The PDK used here is IHP SG13G2 with a modified .lib file: the timing, capacitance and power values were changed, while the .lef, .gds and wire RC files are unchanged. All results below are for the modified .lib, and differ from what the original PDK gives.

File: config.mk
export PLATFORM = ihp-sg13g2
export DESIGN_NAME = booth_mul_arbiter_flat
export DESIGN_NICKNAME = d
export VERILOG_FILES = /design/src/rtl/booth_mul_arbiter_if.sv /design/src/rtl/booth_mul_arbiter.sv /design/src/flat_wrapper.sv
export SDC_FILE = /design/constraint.sdc
export NUM_CORES = 1
export LEC_CHECK = 0
export BUFFER_PORTS_ARGS = -buffer_cell sg13g2_buf_2
export CELL_PAD_IN_SITES_DETAIL_PLACEMENT = 0
export CELL_PAD_IN_SITES_GLOBAL_PLACEMENT = 2
export CORE_UTILIZATION = 37
export CTS_CLUSTER_DIAMETER = 100
export DETAILED_ROUTE_END_ITERATION = 10
export GPL_TIMING_DRIVEN = 0
export LIB_FILES = /design/modified/sg13g2_stdcell_typ_1p20V_25C.lib
export PLACE_DENSITY = 0.94
export SYNTH_ARGS = -nofsm -noshare
export SYNTH_HDL_FRONTEND = slang
export SYNTH_SLANG_ARGS = --single-unit
File: constraint.sdc
create_clock -name clk -period 5.45 [get_ports clk]
set_clock_uncertainty 0.05 [all_clocks]
set_input_delay 0.8175 -clock clk [delete_from_list [all_inputs] [get_ports clk]]
set_output_delay 0.8175 -clock clk [all_outputs]
set_load 0.01 [all_outputs]
File: src/rtl/booth_mul_arbiter_if.sv
// booth_mul_arbiter_if: requester and result bus of the shared Booth multiplier
interface booth_mul_arbiter_if #(
  parameter int N = 8,
  parameter int R = 4,
  parameter int IDW = 2
);
  logic [R-1:0] req_valid;
  logic [R-1:0] req_ready;
  logic [R*N-1:0] req_x;
  logic [R*N-1:0] req_y;
  logic res_valid;
  logic res_ready;
  logic [2*N-1:0] res_p;
  logic [IDW-1:0] res_id;
  logic busy;
  logic [15:0] done_cnt;
  modport master (
    output req_valid, req_x, req_y, res_ready,
    input req_ready, res_valid, res_p, res_id, busy, done_cnt
  );
  modport slave (
    input req_valid, req_x, req_y, res_ready,
    output req_ready, res_valid, res_p, res_id, busy, done_cnt
  );
endinterface

File: src/rtl/booth_mul_arbiter.sv
// booth_mul_arbiter: round-robin sharing of one radix-4 Booth multiplier behind a two-stage pipeline
module radix4acc #(
  parameter int N = 8
) (
  input  logic [N-1:0]   x,
  input  logic [N-1:0]   y,
  output logic [2*N-1:0] p
);
  logic [N:0] yp;
  logic [2*N-1:0] xe;
  logic [2*N-1:0] m;
  logic [2*N-1:0] pp;
  logic [2:0] b;
  assign yp = {y, 1'b0};
  assign xe = {{N{x[N-1]}}, x};
  always_comb begin
    p = '0;
    b = '0;
    m = '0;
    pp = '0;
    for (int j = 0; j < N/2; j++) begin
      b = yp[2*j +: 3];
      m = (b[0] ^ b[1]) ? xe : (b == 3'b011 || b == 3'b100) ? xe << 1 : '0;
      pp = b[2] ? -m : m;
      p = p + (pp << (2*j));
    end
  end
endmodule

module booth_mul_arbiter #(
  parameter int N = 8,
  parameter int R = 4,
  parameter int IDW = 2
) (
  input logic clk,
  input logic rst,
  booth_mul_arbiter_if.slave bus
);
  logic s1_valid_q, s1_valid_d, s2_valid_q, s2_valid_d;
  logic [N-1:0] s1_x_q, s1_x_d, s1_y_q, s1_y_d;
  logic [IDW-1:0] s1_id_q, s1_id_d, s2_id_q, s2_id_d, ptr_q, ptr_d, gnt_idx, idx;
  logic [2*N-1:0] s2_p_q, s2_p_d, prod;
  logic [15:0] done_cnt_q, done_cnt_d;
  logic adv1, adv2, gnt_any, accept;
  radix4acc #(.N(N)) u_mul (.x(s1_x_q), .y(s1_y_q), .p(prod));
  always_comb begin
    gnt_any = 1'b0;
    gnt_idx = ptr_q;
    idx = ptr_q;
    for (int k = R; k >= 1; k--) begin
      idx = IDW'((int'(ptr_q) + k) % R);
      if (bus.req_valid[idx]) begin
        gnt_any = 1'b1;
        gnt_idx = idx;
      end
    end
  end
  always_comb begin
    adv2 = !s2_valid_q || bus.res_ready;
    adv1 = !s1_valid_q || adv2;
    accept = gnt_any && adv1 && !rst;
    s1_valid_d = adv1 ? accept : s1_valid_q;
    s1_x_d = accept ? bus.req_x[gnt_idx*N +: N] : s1_x_q;
    s1_y_d = accept ? bus.req_y[gnt_idx*N +: N] : s1_y_q;
    s1_id_d = accept ? gnt_idx : s1_id_q;
    ptr_d = accept ? gnt_idx : ptr_q;
    s2_valid_d = adv2 ? s1_valid_q : s2_valid_q;
    s2_p_d = adv2 ? prod : s2_p_q;
    s2_id_d = adv2 ? s1_id_q : s2_id_q;
    done_cnt_d = done_cnt_q + 16'(s2_valid_q && bus.res_ready);
  end
  always_ff @(posedge clk) begin
    if (rst) begin
      s1_valid_q <= 1'b0;
      s2_valid_q <= 1'b0;
      ptr_q <= IDW'(R - 1);
      done_cnt_q <= '0;
    end else begin
      s1_valid_q <= s1_valid_d;
      s2_valid_q <= s2_valid_d;
      ptr_q <= ptr_d;
      done_cnt_q <= done_cnt_d;
    end
  end
  always_ff @(posedge clk) begin
    s1_x_q <= s1_x_d;
    s1_y_q <= s1_y_d;
    s1_id_q <= s1_id_d;
    s2_p_q <= s2_p_d;
    s2_id_q <= s2_id_d;
  end
  assign bus.req_ready = accept ? R'(1) << gnt_idx : '0;
  assign bus.res_valid = s2_valid_q;
  assign bus.res_p = s2_p_q;
  assign bus.res_id = s2_id_q;
  assign bus.busy = s1_valid_q || s2_valid_q;
  assign bus.done_cnt = done_cnt_q;
endmodule

File: src/flat_wrapper.sv
// flat-port wrapper written by rule: the top's interface ports become plain ports
module booth_mul_arbiter_flat 
#(
  parameter int N = 8,
  parameter int R = 4,
  parameter int IDW = 2
)
  (clk, rst, bus_req_valid, bus_req_x, bus_req_y, bus_res_ready, bus_req_ready, bus_res_valid, bus_res_p, bus_res_id, bus_busy, bus_done_cnt);
  booth_mul_arbiter_if #(.N(N), .R(R), .IDW(IDW)) bus_i ();
  input logic clk;
  input logic rst;
  input wire logic [$bits(bus_i.req_valid)-1:0] bus_req_valid;
  input wire logic [$bits(bus_i.req_x)-1:0] bus_req_x;
  input wire logic [$bits(bus_i.req_y)-1:0] bus_req_y;
  input wire logic [$bits(bus_i.res_ready)-1:0] bus_res_ready;
  output wire logic [$bits(bus_i.req_ready)-1:0] bus_req_ready;
  output wire logic [$bits(bus_i.res_valid)-1:0] bus_res_valid;
  output wire logic [$bits(bus_i.res_p)-1:0] bus_res_p;
  output wire logic [$bits(bus_i.res_id)-1:0] bus_res_id;
  output wire logic [$bits(bus_i.busy)-1:0] bus_busy;
  output wire logic [$bits(bus_i.done_cnt)-1:0] bus_done_cnt;
  assign bus_i.req_valid = bus_req_valid;
  assign bus_i.req_x = bus_req_x;
  assign bus_i.req_y = bus_req_y;
  assign bus_i.res_ready = bus_res_ready;
  assign bus_req_ready = bus_i.req_ready;
  assign bus_res_valid = bus_i.res_valid;
  assign bus_res_p = bus_i.res_p;
  assign bus_res_id = bus_i.res_id;
  assign bus_busy = bus_i.busy;
  assign bus_done_cnt = bus_i.done_cnt;
  booth_mul_arbiter #(.N(N), .R(R), .IDW(IDW)) u_core (.clk(clk), .rst(rst), .bus(bus_i));
endmodule
File: ihp-sg13g2_excerpts/config.mk
# From ihp-sg13g2/config.mk (excerpt)
# A value set with ?= is a default, which the design's own settings replace.
export DONT_USE_CELLS += \
sg13g2_lgcp_1 \
sg13g2_sighold \
sg13g2_slgcp_1 \
sg13g2_dfrbp_2
export IO_PLACER_V ?= Metal2
export IO_PLACER_H ?= Metal3
export MIN_ROUTING_LAYER    ?= Metal2
export MAX_ROUTING_LAYER    ?= Metal5
File: ihp-sg13g2_excerpts/tech.lef
# From ihp-sg13g2/lef/sg13g2_tech.lef (excerpt)
LAYER Metal2
  TYPE ROUTING ;
  DIRECTION VERTICAL ;
  PITCH 0.48 ;
  WIDTH 0.20 ;
END Metal2
LAYER Metal3
  TYPE ROUTING ;
  DIRECTION HORIZONTAL ;
  PITCH 0.42 ;
  WIDTH 0.20 ;
END Metal3
LAYER Metal4
  TYPE ROUTING ;
  DIRECTION VERTICAL ;
  PITCH 0.48 ;
  WIDTH 0.20 ;
END Metal4
LAYER Metal5
  TYPE ROUTING ;
  DIRECTION HORIZONTAL ;
  PITCH 0.42 ;
  WIDTH 0.20 ;
END Metal5
# From ihp-sg13g2/lef/sg13g2_stdcell.lef (excerpt)
SITE CoreSite
  CLASS CORE ;
  SIZE 0.48 BY 3.78 ;
END CoreSite
File: ihp-sg13g2_excerpts/setRC.tcl
# From ihp-sg13g2/setRC.tcl (excerpt)
# kohm/um and pF/um, for estimates until the routed wires are extracted.
set_layer_rc -layer Metal2 -resistance 2.53519E-03 -capacitance 1.69121E-04
set_layer_rc -layer Metal3 -resistance 1.54329E-03 -capacitance 1.82832E-04
set_layer_rc -layer Metal4 -resistance 6.31424E-04 -capacitance 1.66454E-04
set_layer_rc -layer Metal5 -resistance 6.84051E-04 -capacitance 8.57431E-05
set_wire_rc -signal -resistance 2.07259E-03 -capacitance 1.73072E-04
set_wire_rc -clock -resistance 2.48603E-03 -capacitance 1.44812E-04
File: ihp-sg13g2_excerpts/modified/cells.lib
/* modified .lib: these are not the original PDK's values */
/* An excerpt, not the whole library; the values are the modified ones that the flow read. It holds,
   for a selection of cell families, the type with the most total area after synthesis of the first
   run. It also covers part of the worst setup path after synthesis of the first run. Some of that
   path's arcs have their delay table, with only the index points near the path's slews and loads.
   Where several tables fit an arc's edges, the slowest sets its delay; tables that set no delay on
   this path are left out. Further tables are examples, with their first few index points only.
   Other cells, attributes and tables are omitted. */
/* /design/modified/sg13g2_stdcell_typ_1p20V_25C.lib (modified) */
library (sg13g2_stdcell_typ_1p20V_25C) {
  delay_model : table_lookup;
  capacitive_load_unit (1,pf);
  leakage_power_unit : "1pW";
  time_unit : "1ns";
  voltage_unit : "1V";
  nom_voltage : 1.2;
  power_lut_template (POWER_7x7ds1) {
    variable_1 : input_transition_time;
    variable_2 : total_output_net_capacitance;
  }
  lu_table_template (TIMING_DELAY_7x7ds1) {
    variable_1 : input_net_transition;
    variable_2 : total_output_net_capacitance;
  }
  power_lut_template (passive_POWER_7x1ds1) {
    variable_1 : input_transition_time;
  }
  cell (sg13g2_a21oi_1) {
    area : 9.072;
    cell_leakage_power : 210.638;
    pin (Y) {
      direction : "output";
      function : "!((A1*A2)+B1)";
    }
    pin (A1) {
      direction : "input";
      capacitance : 0.00427977;
      rise_capacitance : 0.00424001;
      fall_capacitance : 0.00431953;
    }
    pin (A2) {
      direction : "input";
      capacitance : 0.00433028;
      rise_capacitance : 0.00439606;
      fall_capacitance : 0.00426449;
    }
    pin (B1) {
      direction : "input";
      capacitance : 0.00408717;
      rise_capacitance : 0.0041873;
      fall_capacitance : 0.00398706;
    }
  }
  cell (sg13g2_a221oi_1) {
    area : 14.5152;
    pin (Y) {
      direction : "output";
      function : "!((A1*A2)+(B1*B2)+C1)";
      timing () {
        related_pin : "B2";
        timing_sense : negative_unate;
        timing_type : combinational;
        when : "(A1 * !A2 * B1 * !C1)";
        cell_fall (TIMING_DELAY_7x7ds1) {
          index_1 ("0.0186, 0.0966, 0.174");
          index_2 ("0.001, 0.0234");
          values ( \
            "0.0828119, 0.239965", \
            "0.132811, 0.302319", \
            "0.166706, 0.356445" \
          );
        }
      }
    }
    pin (A1) {
      direction : "input";
      capacitance : 0.0042125;
      rise_capacitance : 0.00417657;
      fall_capacitance : 0.00424843;
    }
    pin (A2) {
      direction : "input";
      capacitance : 0.00426351;
      rise_capacitance : 0.00433208;
      fall_capacitance : 0.00419495;
    }
    pin (B1) {
      direction : "input";
      capacitance : 0.00415283;
      rise_capacitance : 0.00414102;
      fall_capacitance : 0.00416465;
    }
    pin (B2) {
      direction : "input";
      capacitance : 0.00428924;
      rise_capacitance : 0.00438106;
      fall_capacitance : 0.00419743;
    }
    pin (C1) {
      direction : "input";
      capacitance : 0.00405538;
      rise_capacitance : 0.00416539;
      fall_capacitance : 0.00394537;
    }
  }
  cell (sg13g2_and2_1) {
    area : 9.072;
    cell_leakage_power : 202.287;
    pin (X) {
      direction : "output";
      function : "(A*B)";
      timing () {
        related_pin : "A";
        timing_sense : positive_unate;
        timing_type : combinational;
        cell_rise (TIMING_DELAY_7x7ds1) {
          index_1 ("0.0186, 0.0966");
          index_2 ("0.001, 0.0234, 0.039");
          values ( \
            "0.08022, 0.163449, 0.21633", \
            "0.11917, 0.203576, 0.256365" \
          );
        }
      }
    }
    pin (A) {
      direction : "input";
      capacitance : 0.00272054;
      rise_capacitance : 0.00272248;
      fall_capacitance : 0.00271859;
    }
    pin (B) {
      direction : "input";
      capacitance : 0.00271365;
      rise_capacitance : 0.00277077;
      fall_capacitance : 0.00265653;
    }
  }
  cell (sg13g2_buf_1) {
    area : 7.2576;
    cell_leakage_power : 120.246;
    pin (X) {
      direction : "output";
      function : "A";
    }
    pin (A) {
      direction : "input";
      capacitance : 0.00303294;
      rise_capacitance : 0.00307226;
      fall_capacitance : 0.00299363;
    }
  }
  cell (sg13g2_buf_16) {
    area : 45.36;
    pin (X) {
      direction : "output";
      function : "A";
      timing () {
        related_pin : "A";
        timing_sense : positive_unate;
        timing_type : combinational;
        cell_fall (TIMING_DELAY_7x7ds1) {
          index_1 ("0.0966, 0.174");
          index_2 ("0.001, 0.3744, 0.624");
          values ( \
            "0.0891397, 0.14942, 0.181161", \
            "0.111024, 0.173122, 0.20497" \
          );
        }
      }
    }
    pin (A) {
      direction : "input";
      capacitance : 0.0228469;
      rise_capacitance : 0.02323;
      fall_capacitance : 0.0224638;
    }
  }
  cell (sg13g2_dfrbpq_1) {
    area : 48.9888;
    cell_leakage_power : 520.726;
    pin (Q) {
      direction : "output";
      function : "IQ";
      timing () {
        related_pin : "CLK";
        timing_sense : non_unate;
        timing_type : rising_edge;
        cell_fall (TIMING_DELAY_7x7ds1) {
          index_1 ("0.0186, 0.0966");
          index_2 ("0.001, 0.0234");
          values ( \
            "0.251485, 0.340862", \
            "0.312787, 0.40237" \
          );
        }
      }
    }
    pin (CLK) {
      direction : "input";
      capacitance : 0.00398834;
      rise_capacitance : 0.00427586;
      fall_capacitance : 0.00365289;
      internal_power () {
        rise_power (passive_POWER_7x1ds1) {
          index_1 ("0.0186, 0.0966");
          values ( \
            "0.0134771, 0.0130058" \
          );
        }
      }
    }
    pin (D) {
      direction : "input";
      capacitance : 0.00204425;
      rise_capacitance : 0.00202972;
      fall_capacitance : 0.0020588;
    }
    pin (RESET_B) {
      direction : "input";
      capacitance : 0.00732479;
      rise_capacitance : 0.00733909;
      fall_capacitance : 0.00731287;
    }
    ff (IQ,IQN) {
      clear : "RESET_B'";
      clocked_on : "CLK";
      next_state : "D";
    }
  }
  cell (sg13g2_inv_1) {
    area : 5.4432;
    cell_leakage_power : 74.9738;
    pin (Y) {
      direction : "output";
      function : "!(A)";
      timing () {
        related_pin : "A";
        timing_sense : negative_unate;
        timing_type : combinational;
        cell_rise (TIMING_DELAY_7x7ds1) {
          index_1 ("0.0186, 0.0966");
          index_2 ("0.001, 0.0234");
          values ( \
            "0.0261172, 0.107819", \
            "0.0505884, 0.161771" \
          );
        }
      }
    }
    pin (A) {
      direction : "input";
      capacitance : 0.00369901;
      rise_capacitance : 0.00376577;
      fall_capacitance : 0.00363227;
    }
  }
  cell (sg13g2_mux4_1) {
    area : 38.1024;
    cell_leakage_power : 520.772;
    pin (X) {
      direction : "output";
      function : "(A0*(!S0*!S1))+(A1*(S0*!S1))+(A2*(!S0*S1))+(A3*(S0*S1))";
      timing () {
        related_pin : "A0";
        timing_sense : positive_unate;
        timing_type : combinational;
        cell_rise (TIMING_DELAY_7x7ds1) {
          index_1 ("0.0186, 0.0966");
          index_2 ("0.001, 0.0234");
          values ( \
            "0.133368, 0.21066", \
            "0.165333, 0.242755" \
          );
        }
      }
    }
    pin (A0) {
      direction : "input";
      capacitance : 0.00411795;
      rise_capacitance : 0.0041823;
      fall_capacitance : 0.0040536;
    }
    pin (A1) {
      direction : "input";
      capacitance : 0.00408442;
      rise_capacitance : 0.00414481;
      fall_capacitance : 0.00402403;
    }
    pin (A2) {
      direction : "input";
      capacitance : 0.00411595;
      rise_capacitance : 0.00417774;
      fall_capacitance : 0.00405416;
    }
    pin (A3) {
      direction : "input";
      capacitance : 0.00420736;
      rise_capacitance : 0.00426742;
      fall_capacitance : 0.00414729;
    }
    pin (S0) {
      direction : "input";
      capacitance : 0.0122082;
      rise_capacitance : 0.0145494;
      fall_capacitance : 0.00986701;
    }
    pin (S1) {
      direction : "input";
      capacitance : 0.00742671;
      rise_capacitance : 0.00750848;
      fall_capacitance : 0.00734494;
    }
  }
  cell (sg13g2_nand2_1) {
    area : 7.2576;
    cell_leakage_power : 79.6207;
    pin (Y) {
      direction : "output";
      function : "!(A*B)";
    }
    pin (A) {
      direction : "input";
      capacitance : 0.00346312;
      rise_capacitance : 0.00351317;
      fall_capacitance : 0.00341306;
    }
    pin (B) {
      direction : "input";
      capacitance : 0.00357374;
      rise_capacitance : 0.00371524;
      fall_capacitance : 0.00343224;
    }
  }
  cell (sg13g2_nand3_1) {
    area : 9.072;
    pin (Y) {
      direction : "output";
      function : "!(A*B*C)";
      timing () {
        related_pin : "B";
        timing_sense : negative_unate;
        timing_type : combinational;
        cell_rise (TIMING_DELAY_7x7ds1) {
          index_1 ("0.0186, 0.0966");
          index_2 ("0.001, 0.0234");
          values ( \
            "0.0286511, 0.0903024", \
            "0.0553356, 0.13233" \
          );
        }
      }
    }
    pin (A) {
      direction : "input";
      capacitance : 0.00345572;
      rise_capacitance : 0.00349889;
      fall_capacitance : 0.00341256;
    }
    pin (B) {
      direction : "input";
      capacitance : 0.00361139;
      rise_capacitance : 0.00373789;
      fall_capacitance : 0.00348488;
    }
    pin (C) {
      direction : "input";
      capacitance : 0.003575;
      rise_capacitance : 0.0037203;
      fall_capacitance : 0.00342971;
    }
  }
  cell (sg13g2_nor2_1) {
    area : 7.2576;
    cell_leakage_power : 89.5574;
    pin (Y) {
      direction : "output";
      function : "!(A+B)";
    }
    pin (A) {
      direction : "input";
      capacitance : 0.00434817;
      rise_capacitance : 0.00430742;
      fall_capacitance : 0.00438893;
    }
    pin (B) {
      direction : "input";
      capacitance : 0.00417426;
      rise_capacitance : 0.00427966;
      fall_capacitance : 0.00406884;
    }
  }
  cell (sg13g2_nor3_2) {
    area : 16.3296;
    pin (Y) {
      direction : "output";
      function : "!(A+B+C)";
      timing () {
        related_pin : "B";
        timing_sense : negative_unate;
        timing_type : combinational;
        cell_rise (TIMING_DELAY_7x7ds1) {
          index_1 ("0.174, 0.3294");
          index_2 ("0.001, 0.0468");
          values ( \
            "0.137023, 0.428571", \
            "0.160798, 0.494572" \
          );
        }
      }
    }
    pin (A) {
      direction : "input";
      capacitance : 0.00823636;
      rise_capacitance : 0.00814229;
      fall_capacitance : 0.00833042;
    }
    pin (B) {
      direction : "input";
      capacitance : 0.00822507;
      rise_capacitance : 0.00822271;
      fall_capacitance : 0.00822742;
    }
    pin (C) {
      direction : "input";
      capacitance : 0.00796775;
      rise_capacitance : 0.0082127;
      fall_capacitance : 0.00772277;
    }
  }
  cell (sg13g2_o21ai_1) {
    area : 9.072;
    cell_leakage_power : 159.566;
    pin (Y) {
      direction : "output";
      function : "!((A1+A2)*B1)";
      timing () {
        related_pin : "A2";
        timing_sense : negative_unate;
        timing_type : combinational;
        cell_fall (TIMING_DELAY_7x7ds1) {
          index_1 ("0.0186, 0.0966");
          index_2 ("0.001, 0.0234");
          values ( \
            "0.0405021, 0.137683", \
            "0.0644426, 0.173803" \
          );
        }
      }
      internal_power () {
        related_pin : "B1";
        rise_power (POWER_7x7ds1) {
          index_1 ("0.0186, 0.0966, 0.174");
          index_2 ("0.001, 0.0234");
          values ( \
            "0.00170888, 0.00222709", \
            "0.00155412, 0.00198893", \
            "0.00170374, 0.00184296" \
          );
        }
      }
    }
    pin (A1) {
      direction : "input";
      capacitance : 0.00468645;
      rise_capacitance : 0.00481521;
      fall_capacitance : 0.0045577;
    }
    pin (A2) {
      direction : "input";
      capacitance : 0.00464343;
      rise_capacitance : 0.00490328;
      fall_capacitance : 0.00438359;
    }
    pin (B1) {
      direction : "input";
      capacitance : 0.00446139;
      rise_capacitance : 0.00458647;
      fall_capacitance : 0.0043363;
    }
  }
  cell (sg13g2_or2_1) {
    area : 9.072;
    cell_leakage_power : 149.363;
    pin (X) {
      direction : "output";
      function : "(A+B)";
    }
    pin (A) {
      direction : "input";
      capacitance : 0.00261688;
      rise_capacitance : 0.00260686;
      fall_capacitance : 0.00262688;
    }
    pin (B) {
      direction : "input";
      capacitance : 0.00243495;
      rise_capacitance : 0.0024899;
      fall_capacitance : 0.00237999;
    }
  }
  cell (sg13g2_or3_2) {
    area : 14.5152;
    pin (X) {
      direction : "output";
      function : "(A+B+C)";
      timing () {
        related_pin : "B";
        timing_sense : positive_unate;
        timing_type : combinational;
        cell_rise (TIMING_DELAY_7x7ds1) {
          index_1 ("0.0966, 0.174, 0.3294, 0.6408");
          index_2 ("0.001, 0.0468, 0.078");
          values ( \
            "0.190584, 0.313324, 0.386356", \
            "0.240041, 0.366627, 0.439502", \
            "0.31251, 0.446922, 0.519545", \
            "0.416561, 0.565696, 0.638018" \
          );
        }
      }
    }
    pin (A) {
      direction : "input";
      capacitance : 0.00274083;
      rise_capacitance : 0.00274962;
      fall_capacitance : 0.00273203;
    }
    pin (B) {
      direction : "input";
      capacitance : 0.00267283;
      rise_capacitance : 0.00270971;
      fall_capacitance : 0.00263595;
    }
    pin (C) {
      direction : "input";
      capacitance : 0.00254051;
      rise_capacitance : 0.0026447;
      fall_capacitance : 0.00243633;
    }
  }
  cell (sg13g2_tiehi) {
    area : 7.2576;
    cell_leakage_power : 99.293;
    pin (L_HI) {
      direction : "output";
      function : "1";
    }
  }
  cell (sg13g2_xnor2_1) {
    area : 14.5152;
    cell_leakage_power : 375.9;
    pin (Y) {
      direction : "output";
      function : "!(A^B)";
      timing () {
        related_pin : "B";
        timing_sense : positive_unate;
        timing_type : combinational;
        when : "A";
        cell_rise (TIMING_DELAY_7x7ds1) {
          index_1 ("0.0186, 0.0966, 0.174");
          index_2 ("0.001, 0.0234");
          values ( \
            "0.0762405, 0.151084", \
            "0.112371, 0.188901", \
            "0.13628, 0.213812" \
          );
        }
      }
      internal_power () {
        related_pin : "B";
        rise_power (POWER_7x7ds1) {
          index_1 ("0.0186, 0.0966, 0.174");
          index_2 ("0.001, 0.0234, 0.039");
          values ( \
            "0.0109774, 0.0109318, 0.0106828", \
            "0.0105121, 0.0107297, 0.0106768", \
            "0.0105198, 0.0107489, 0.010673" \
          );
        }
      }
    }
    pin (A) {
      direction : "input";
      capacitance : 0.00843268;
      rise_capacitance : 0.00848247;
      fall_capacitance : 0.0083829;
    }
    pin (B) {
      direction : "input";
      capacitance : 0.00763247;
      rise_capacitance : 0.00766441;
      fall_capacitance : 0.00760052;
    }
  }
}
(results with the modified .lib)
======== Yosys cells after proc, flatten, opt, wreduce, memory -nomap -nowiden ========
Cells that the tools add are included.
word-level totals
  register bits after elaboration ......... 56
  input bits .............................. 71
  output and inout bits ................... 40
  logic and storage cells ................. 79
operators by class
  add/subtract/negate cells ............... 12
  order comparisons ....................... 4
  equality and inequality tests ........... 7
  shift-type cells ........................ 3
  muxes and demuxes ....................... 29
  bitwise operators ....................... 3
  reductions and logical operators ........ 12
operators with widths
  operator             number
  $shiftx 32x6->8      2
  $add 16x16->16       3
  $mux 16              3
  $mux 14              3
  $mux 12              3
  $mux 10              3
  $add 16x1->16        1
  $neg 16->16          1
  $neg 14->14          1
  $lt 2x3->1 const B   4
  $neg 12->12          1
  $neg 10->10          1
  $eq 3x2->1 const B   3
  $eq 3x3->1 const B   3
  $bmux 1 s2           4
  $mux 1               8
  $mux 2               4
  $logic_or 1x1->1     6
  $add 2x1->2 const B  2
  $add 2x2->2 const B  2
  $mux 4               1
  $shl 1x2->4 const A  1
  $logic_and 1x1->1    3
  $logic_not 1->1      3
  other kinds (2)      4

======== Longest topological paths before layout ========
Gate-level depths: netlist of the first run.
  depth after elaboration ................. 10
  gate-level depth with buffers ........... 21
  depth with buffers taken out ............ 16

======== By module ========
A second synthesis of the first run with hierarchy kept.
unflattened totals
  cells, all modules ...................... 920
  area total of the unflattened synthesis .. 11525.5 µm²
by module, submodules not included
  module             instances  cells an instance  area each (µm²)  seq. area each (µm²)
  radix4acc          1          635                6249.9           0.0
  booth_mul_arbiter  1          285                5275.7           2743.4

======== Least setup slack after synthesis of the first run ========
No wires, ideal clock.
  path type ............................... reg2reg
  start ................................... register u_core.s1_y_q[1]
  end ..................................... register u_core.s2_p_q[15], in the netlist u_core.bus.res_p[15]
  library setup time ...................... 0.211 ns
  arrival ................................. 4.453 ns
  required time ........................... 5.189 ns
  path slack .............................. 0.736 ns
  cell stages (with the launch flop) ...... 18
  path buffers ............................ 1
  clock period less this slack ............ 4.714 ns
  cell sequence ........................... dfrbpq_1 > buf_16 > nor2_2 > a22oi_1 > a221oi_1 > or3_2 > a21o_2 > a221oi_1 > nor3_2 > a21oi_2 > a221oi_1 > a21o_2 > a221oi_1 > a21o_2 > a21o_1 > nand3_1 > xnor2_1 > o21ai_1
between the ends
  longest elaborated chain between the ends .. 9
  elaborated cells between the ends (all ways) .. 16
  classes of those cells .................. 5 x add/sub; 3 x eq/ne; 6 x mux; 1 x bitwise; 1 x reduce/logical
ends and longest elaborated chain
  element                                   line                     source
  from (decl)                               booth_mul_arbiter.sv:40  logic [N-1:0] s1_x_q, s1_x_d, s1_y_q, s1_y_d;
  from (signal assigned)                    booth_mul_arbiter.sv:87  s1_y_q <= s1_y_d;
  $eq 3x2->1 or $eq 3x3->1 (tied branches)  booth_mul_arbiter.sv:23  m = (b[0] ^ b[1]) ? xe : (b == 3'b011 || b == 3'b100) ? xe << 1 : '0;
  $logic_or 1x1->1                          booth_mul_arbiter.sv:23
  $mux 14 (2 in a row)                      booth_mul_arbiter.sv:23
  $neg 14->14                               booth_mul_arbiter.sv:24  pp = b[2] ? -m : m;
  $mux 14                                   booth_mul_arbiter.sv:24
  $add 16x16->16 * (3 in a row)             booth_mul_arbiter.sv:25  p = p + (pp << (2*j));
  to (signal assigned)                      booth_mul_arbiter.sv:89  s2_p_q <= s2_p_d;
  to (decl)                                 booth_mul_arbiter.sv:42  logic [2*N-1:0] s2_p_q, s2_p_d, prod;
Mark *: on every way between the ends. The rest lies on a longest branch, timed or not.
A chain may end at the register's enable or synchronous reset.

======== Worst setup path in the final report of the first run ========
  start ................................... register u_core.s1_x_q[0]
  end ..................................... register u_core.s2_p_q[15], in the netlist u_core.bus.res_p[15]
between the ends
  longest elaborated chain between the ends .. 7
  elaborated cells between the ends (all ways) .. 19
  classes of those cells .................. 7 x add/sub; 12 x mux
ends and longest elaborated chain
  element                                          line                     source
  from (decl)                                      booth_mul_arbiter.sv:40
  from (signal assigned)                           booth_mul_arbiter.sv:86  s1_x_q <= s1_x_d;
  $mux 16 or $mux 14 (tied branches) (2 in a row)  booth_mul_arbiter.sv:23
  $neg 16->16 or $neg 14->14 (tied branches)       booth_mul_arbiter.sv:24
  $mux 16 or $mux 14 (tied branches)               booth_mul_arbiter.sv:24
  $add 16x16->16 (2 in a row)                      booth_mul_arbiter.sv:25
  $add 16x16->16 *                                 booth_mul_arbiter.sv:25
Marks and branches as above.

======== The excerpt's cells in the synthesized netlist of the first run ========
instances and area
  cell type         number  area (µm²)
  dfrbpq_1          56      2743.4
  xnor2_1           58      841.9
  o21ai_1           80      725.8
  nand2_1           95      689.5
  mux4_1            16      609.6
  a21oi_1           62      562.5
  nor2_1            76      551.6
  a221oi_1          34      493.5
  buf_1             66      479.0
  nand3_1           37      335.7
  and2_1            27      244.9
  inv_1             26      141.5
  or2_1             15      136.1
  nor3_2            3       49.0
  buf_16            1       45.4
  or3_2             1       14.5
  tiehi             1       7.3
  other types (24)  211     2550.2
  total             865     11221.2

======== Slew, load and delay along the worst setup path after synthesis of the first run ========
No wires, ideal clock.
start of the path
  path type ............................... reg2reg
  clock arrival at the launching flip-flop .. 0.0000 ns
arcs
  cell type  timing arc  transitions   input slew (ns)  load (pF)  arc delay (ns)  output arrival (ns)
  dfrbpq_1   CLK to Q    rise to fall  0.0000           0.0225     0.3225          0.3225
  buf_16     A to X      fall to fall  0.1239           0.0485     0.1046          0.4271
  nor2_2     A to Y      fall to rise  0.0256           0.0420     0.2152          0.6422
  a22oi_1    A1 to Y     rise to fall  0.2485           0.0042     0.2152          0.8575
  a221oi_1   B1 to Y     fall to rise  0.1488           0.0075     0.3252          1.1827
  or3_2      B to X      rise to rise  0.2709           0.0113     0.3148          1.4975
  a21o_2     A1 to X     rise to rise  0.0781           0.0121     0.2222          1.7197
  a221oi_1   A1 to Y     rise to fall  0.0750           0.0082     0.1845          1.9042
  nor3_2     B to Y      fall to rise  0.2288           0.0300     0.3392          2.2434
  a21oi_2    A1 to Y     rise to fall  0.3101           0.0042     0.1864          2.4298
  a221oi_1   B1 to Y     fall to rise  0.1288           0.0250     0.5821          3.0118
  a21o_2     A1 to X     rise to rise  0.6227           0.0212     0.4712          3.4831
  a221oi_1   B2 to Y     rise to fall  0.1257           0.0075     0.1970          3.6801
  a21o_2     A2 to X     fall to fall  0.1636           0.0141     0.3339          4.0140
  a21o_1     A1 to X     fall to fall  0.0808           0.0035     0.2041          4.2182
  nand3_1    B to Y      fall to rise  0.0512           0.0077     0.0600          4.2782
  xnor2_1    B to Y      rise to rise  0.0566           0.0049     0.1070          4.3852
  o21ai_1    A2 to Y     rise to fall  0.0905           0.0021     0.0677          4.4529
at the end point
  arrival ................................. 4.4529 ns
  required time ........................... 5.1887 ns
  path slack .............................. 0.7358 ns

(results with the modified .lib)
==> flow_metrics.env, run 1 <==
export IMPL_drc=0
export IMPL_initial_core_util_pct=38.0
export IMPL_die_h_um=209
export IMPL_metal3_length_um=13600
export IMPL_ctsHoldBuffers=0
export IMPL_dieArea_um2=43700
export IMPL_grt_max_degree=9
export IMPL_path_max_fanout=8
export IMPL_overflow=0
export IMPL_setup_viol=0
export IMPL_ys_seq_elements=56
export IMPL_grt_use_total_pct=8.66
export IMPL_period_needed_ns=5.11
export IMPL_synth_cells=865
export IMPL_crit_start="u_core.s1_x_q[0]"
export IMPL_dp_hpwl_um=24100
export IMPL_clk_path_buf_depth=2
export IMPL_drt_vias_per_instance=6.16
export IMPL_dr_wl_metal4_um=1210
export IMPL_taps=0
export IMPL_rsz0062_at_grt="no"
export IMPL_htree_levels=3
export IMPL_core_area_um2=29600
export IMPL_rr_worst_depth=21
export IMPL_drt_wl_total_um=28600
export IMPL_clk_pin_slew_ns=0.03
export IMPL_cts_buffers=9
export IMPL_antenna_found_initial=0
export IMPL_regToRegSetupSlack_ns=0.34
export IMPL_drive_gt1_share_pct=13.4
export IMPL_num_vias=6854
export IMPL_io_pins=111
export IMPL_clockRootBuffer="buf_8"
export IMPL_drv_fanout=0
export IMPL_synth_ff_type="dfrbpq_1"
export IMPL_ys_seq_area_share_pct=24.4
export IMPL_maxSlewHeadroom_pct=69.2
export IMPL_worstPathArrival_ns=5.02
export IMPL_hold_class="reg -> reg"
export IMPL_finalMaxSlewViolations=0
export IMPL_drt_pass1_iter_count=5
export IMPL_r2r_start="u_core.s1_x_q[0]"
export IMPL_syn_to_final_growth_pct=19.2
export IMPL_tightestPinTransition_ns=0.772
export IMPL_cap_violations=0
export IMPL_required_ns=5.36
export IMPL_finalCritPeriodShare_pct=93.7
export IMPL_clock_latency_ns=0.18
export IMPL_status="completed"
export IMPL_fmax_ghz=0.196
export IMPL_die_w_um=209
export IMPL_avgSynthCellArea_um2=13.0
export IMPL_wl_metal2_um=13800
export IMPL_critPathKind="reg -> reg"
export IMPL_cts_tree="done"
export IMPL_r2r_end="u_core.bus.res_p[15]"
export IMPL_critPathCaptureType="flop"
export IMPL_yosys_warnings=1
export IMPL_grt_pass1_vias=6799
export IMPL_syn_area_um2=11200
export IMPL_tns_ns=0
export IMPL_grt_pass1_wl_um=44800
export IMPL_drt_iter0_drc=451
export IMPL_antennaDiodeCount=0
export IMPL_final_nets=1185
export IMPL_fp_row_count=45
export IMPL_endpoint="u_core.bus.res_p[15]"
export IMPL_fin_util_pct=45.2
export IMPL_routed_top_layer="Metal5"
export IMPL_hold_viol=0
export IMPL_cts_sinks=56
export IMPL_port_buffers=110
export IMPL_ys_types=41
export IMPL_wl_per_cell_um=25.8
export IMPL_start_kind="flop"
export IMPL_layout_cells_non_filler=1112
export IMPL_ant_nets=0
export IMPL_dp_cells=1091
export IMPL_place_gp_congestion=0.588
## cell type report
class	instances	area, µm²
plain buffers	75	637
clock buffers	9	212
flip-flops and latches	56	2740
inverters	27	149
multi-input cells	706	7690
tie cells	56	406
repair buffers	183	1530
fillers	1915	16200
## kinds of logic (layout without fill, tap and decap cells)
family          after synthesis  after routing  share of synthesized area (%)
compound gates              230            230                           21.7
xor+xnor                     80             80                           10.3
buf+inv                     102            294                           7.00
flops                        56             56                           24.4
mux                          35             35                           8.51
other cells                   1             56                         0.0647
simple gates                361            361                           27.9
## synthesized netlist by cell type (2+ instances only)
cell type  count  area [µm²]
a21o_1        25         318
a21o_2         3        43.5
a21oi_1       62         562
a21oi_2        3        43.5
a221oi_1      34         494
a22oi_1       23         250
and2_1        27         245
and3_1         7        88.9
and4_1         4        58.1
buf_1         66         479
buf_2          4        36.3
buf_4          2        29.0
buf_8          2        47.2
dfrbpq_1      56        2740
inv_1         26         142
mux2_1        19         345
mux4_1        16         610
nand2_1       95         689
nand2b_1      25         227
nand3_1       37         336
nand3b_1       8         102
nand4_1        8        87.1
nor2_1        76         552
nor2_2         2        21.8
nor2b_1       17         154
nor3_1        24         218
nor3_2         3        49.0
nor4_1         3        32.7
o21ai_1       80         726
or2_1         15         136
or3_1          5        63.5
xnor2_1       58         842
xor2_1        22         319
## sequential cells by signal, summed over array words and instances, names as in the netlist
name	flops
u_core.bus.done_cnt	16
u_core.bus.res_p	16
u_core.s1_x_q	8
u_core.s1_y_q	8
u_core.bus.res_id	2
u_core.ptr_q	2
u_core.s1_id_q	2
u_core.bus.res_valid	1
u_core.s1_valid_q	1
## layer usage
layer | up-vias | global-route usage [%]
Metal5 | - | 0
Metal4 | 4 | 0.161
Metal3 | 213 | 14.6
Metal2 | 3102 | 20.5
Metal1 | 3535 | -
## cells in the final DEF, fill, tap and decap left out, types with 34 or more instances in the layout
master / instances
o21ai_1: 80
a21oi_1: 61
dfrbpq_1: 56
nand2_1: 95
tiehi: 56
a221oi_1: 34
nor2_1: 76
xnor2_1: 58
buf_2: 118
nand3_1: 37
buf_1: 135
## worst min-delay path by stage
stage,startpoint,end,slack [ns],depth (start not counted)
after floorplan,u_core.s1_id_q[1],u_core.s1_id_q[1],0.36,2
after global placement,u_core.bus.res_p[15],u_core.bus.res_p[15],0.37,2
after detailed placement,u_core.bus.res_p[1],u_core.bus.res_p[1],0.38,2
after CTS,u_core.bus.res_p[1],u_core.bus.res_p[1],0.39,2
after global routing,u_core.bus.res_p[4],u_core.bus.res_p[4],0.42,2
final,u_core.bus.res_p[1],u_core.bus.res_p[1],0.39,2
## metrics by stage
| step | hold slack, ns | instance area [µm²] | setup slack (ns) |
|---|---|---|---|
| after global routing | 0.416 | 13400 | 0.00406 |
| final | 0.386 | 13400 | 0.343 |
| after global placement | 0.374 | 12600 | -0.0230 |
| after floorplan | 0.364 | 11600 | 0.736 |
| after detailed placement | 0.380 | 13100 | -0.174 |
| after CTS | 0.394 | 13300 | 0.128 |
## critical path, stage by stage, from the launching register on
cell	delay [ns]
dfrbpq_1	0.33
buf_4	0.10
buf_1	0.14
or3_1	0.27
buf_1	0.10
buf_1	0.19
a21oi_1	0.29
a22oi_1	0.26
a22oi_1	0.33
xnor2_1	0.21
xnor2_1	0.30
xnor2_1	0.25
nor3_1	0.21
a221oi_1	0.12
buf_1	0.10
a21o_2	0.28
a221oi_1	0.36
a21o_2	0.37
a21o_1	0.22
nand3_1	0.11
xnor2_1	0.17
o21ai_1	0.12
## timing repair
| item | in CTS | in global routing |
|---|---|---|
| endpoints found under the setup margin | 1 | 4 |
| setup buffers | 2 | 10 |
| cloned | 0 | 0 |
| pin swaps | 1 | 6 |
| resized for setup | 0 | 1 |
Power of run 1 is left out: the tool's default activity adds up to more than one toggle a clock period on the data nets, which glitch-free logic cannot reach.
==> run 2, diff against run 1 <==
Settings changed: CORE_UTILIZATION 37 to 36, PLACE_DENSITY 0.94 to 0.92.
(results with the modified .lib)
==> run 2 against run 1 <==
Clock-buffer cell count stayed put. Critical path depth is 3 lower. Via count is 0.57% lower. Critical path type unchanged. Critical endpoint unchanged. Highest routed layer is now Metal4.
==> flow_metrics.env, run 2 (synthesis gave the netlist of run 1 again) <==
export IMPL_status="completed"
export IMPL_drt_vias_per_instance=6.09
export IMPL_die_w_um=212
export IMPL_drt_pass1_iter_count=5
export IMPL_drv_fanout=0
export IMPL_grt_use_total_pct=8.59
export IMPL_ant_nets=0
export IMPL_htree_levels=3
export IMPL_drt_iter0_drc=375
export IMPL_fmax_ghz=0.195
export IMPL_ctsHoldBuffers=0
export IMPL_finalCritPeriodShare_pct=94.3
export IMPL_cts_buffers=9
export IMPL_overflow=0
export IMPL_antennaDiodeCount=0
export IMPL_syn_to_final_growth_pct=19.8
export IMPL_cts_sinks=56
export IMPL_cap_violations=0
export IMPL_dp_hpwl_um=24300
export IMPL_wl_per_cell_um=25.9
export IMPL_hold_viol=0
export IMPL_grt_max_degree=9
export IMPL_tightestPinTransition_ns=0.828
export IMPL_cts_tree="done"
export IMPL_core_area_um2=30600
export IMPL_metal3_length_um=13700
export IMPL_dr_wl_metal4_um=1190
export IMPL_io_pins=111
export IMPL_hold_class="reg -> reg"
export IMPL_start_kind="flop"
export IMPL_drt_wl_total_um=29000
export IMPL_grt_pass1_vias=6901
export IMPL_place_gp_congestion=0.585
export IMPL_dieArea_um2=44800
export IMPL_required_ns=5.35
export IMPL_grt_pass1_wl_um=45000
export IMPL_initial_core_util_pct=36.6
export IMPL_clk_pin_slew_ns=0.03
export IMPL_drc=0
export IMPL_tns_ns=0
export IMPL_setup_slack_ns=0.312
export IMPL_layout_commonest_cell="buf_1"
export IMPL_critPathKind="reg -> reg"
export IMPL_path_max_fanout=5
export IMPL_fp_row_count=46
export IMPL_port_buffers=110
export IMPL_clockRootBuffer="buf_8"
export IMPL_rsz0062_at_grt="no"
export IMPL_clk_path_buf_depth=2
export IMPL_antenna_found_initial=0
export IMPL_taps=0
export IMPL_setup_viol=0
export IMPL_wl_metal2_um=14100
export IMPL_final_nets=1192
export IMPL_finalMaxSlewViolations=0
export IMPL_maxSlewHeadroom_pct=67.0
export IMPL_die_h_um=212
export IMPL_period_needed_ns=5.14
export IMPL_num_vias=6815
export IMPL_worstPathArrival_ns=5.04
export IMPL_dp_slack_ns=-0.283
export IMPL_drive_gt1_share_pct=13.9
export IMPL_clock_latency_ns=0.18
export IMPL_critPathCaptureType="flop"
export IMPL_final_cell_mix="buf_1, buf_2, nand2_1"
[run 2: cell types whose count changed in the layout (fill, tap and decap cells not counted)]
cell / delta
buf_2: +5
buf_1: +2
a21oi_1: -1
a21oi_2: +1
[run 2: final timing paths]
check	start	to	slack, ns	cells past startpoint
max	u_core.s1_x_q[1]	u_core.bus.res_p[15]	0.31	18
min	u_core.bus.res_p[13]	u_core.bus.res_p[13]	0.39	2
max reg2reg	u_core.s1_x_q[1]	u_core.bus.res_p[15]	0.31	18
min reg2reg	u_core.bus.res_p[13]	u_core.bus.res_p[13]	0.39	2
[run 2: area by class of cell]
cell class | count | area (µm²)
buffer | 75 | 637
clock buffer | 9 | 212
fill | 2027 | 17200
inverter | 27 | 149
multi-input combinational | 706 | 7700
sequential | 56 | 2740
tie | 56 | 406
timing repair buffer | 190 | 1590
[run 2: critical path: stages (launching register included)]
cell and delay [ns]:
dfrbpq_1 0.43, or2_1 0.24, buf_1 0.16, a21oi_1 0.25
a221oi_1 0.68, nor3_1 0.22, o21ai_1 0.26, xor2_1 0.28
xnor2_1 0.23, nor3_1 0.21, a221oi_1 0.12, buf_1 0.10
a21o_2 0.28, a221oi_1 0.34, a21o_2 0.37, a21o_1 0.22
nand3_1 0.12, xnor2_1 0.20, o21ai_1 0.14
[run 2: routing by layer]
metal | global-route usage (%) | part of all wire (%) | vias to the layer above
Metal5 | 0 | 0 | -
Metal4 | 0.158 | 4.1 | 0
Metal3 | 14.5 | 47 | 199
Metal2 | 20.2 | 49 | 3065
Metal1 | - | - | 3551
[run 2: repair_timing]
item | 4_1_cts | 5_1_grt
setup buffers | 2 | 17
gates cloned | 0 | 0
pin swaps | 1 | 14
endpoints found under the setup margin | 3 | 4
resized for setup | 0 | 3
[run 2: per-stage QoR]
stage / cells / area, µm² / util [%] / hold slack (ns)
after floorplan: 920 / 11600 / - / 0.364
after global placement: 1030 / 12600 / 41.2 / 0.374
after detailed placement: 1091 / 13100 / 42.6 / 0.378
after CTS: 1102 / 13300 / 43.4 / 0.392
after global routing: 1119 / 13400 / 43.9 / 0.414
final: 1119 / 13400 / 43.9 / 0.391
Power of run 2 is left out for the same reason.
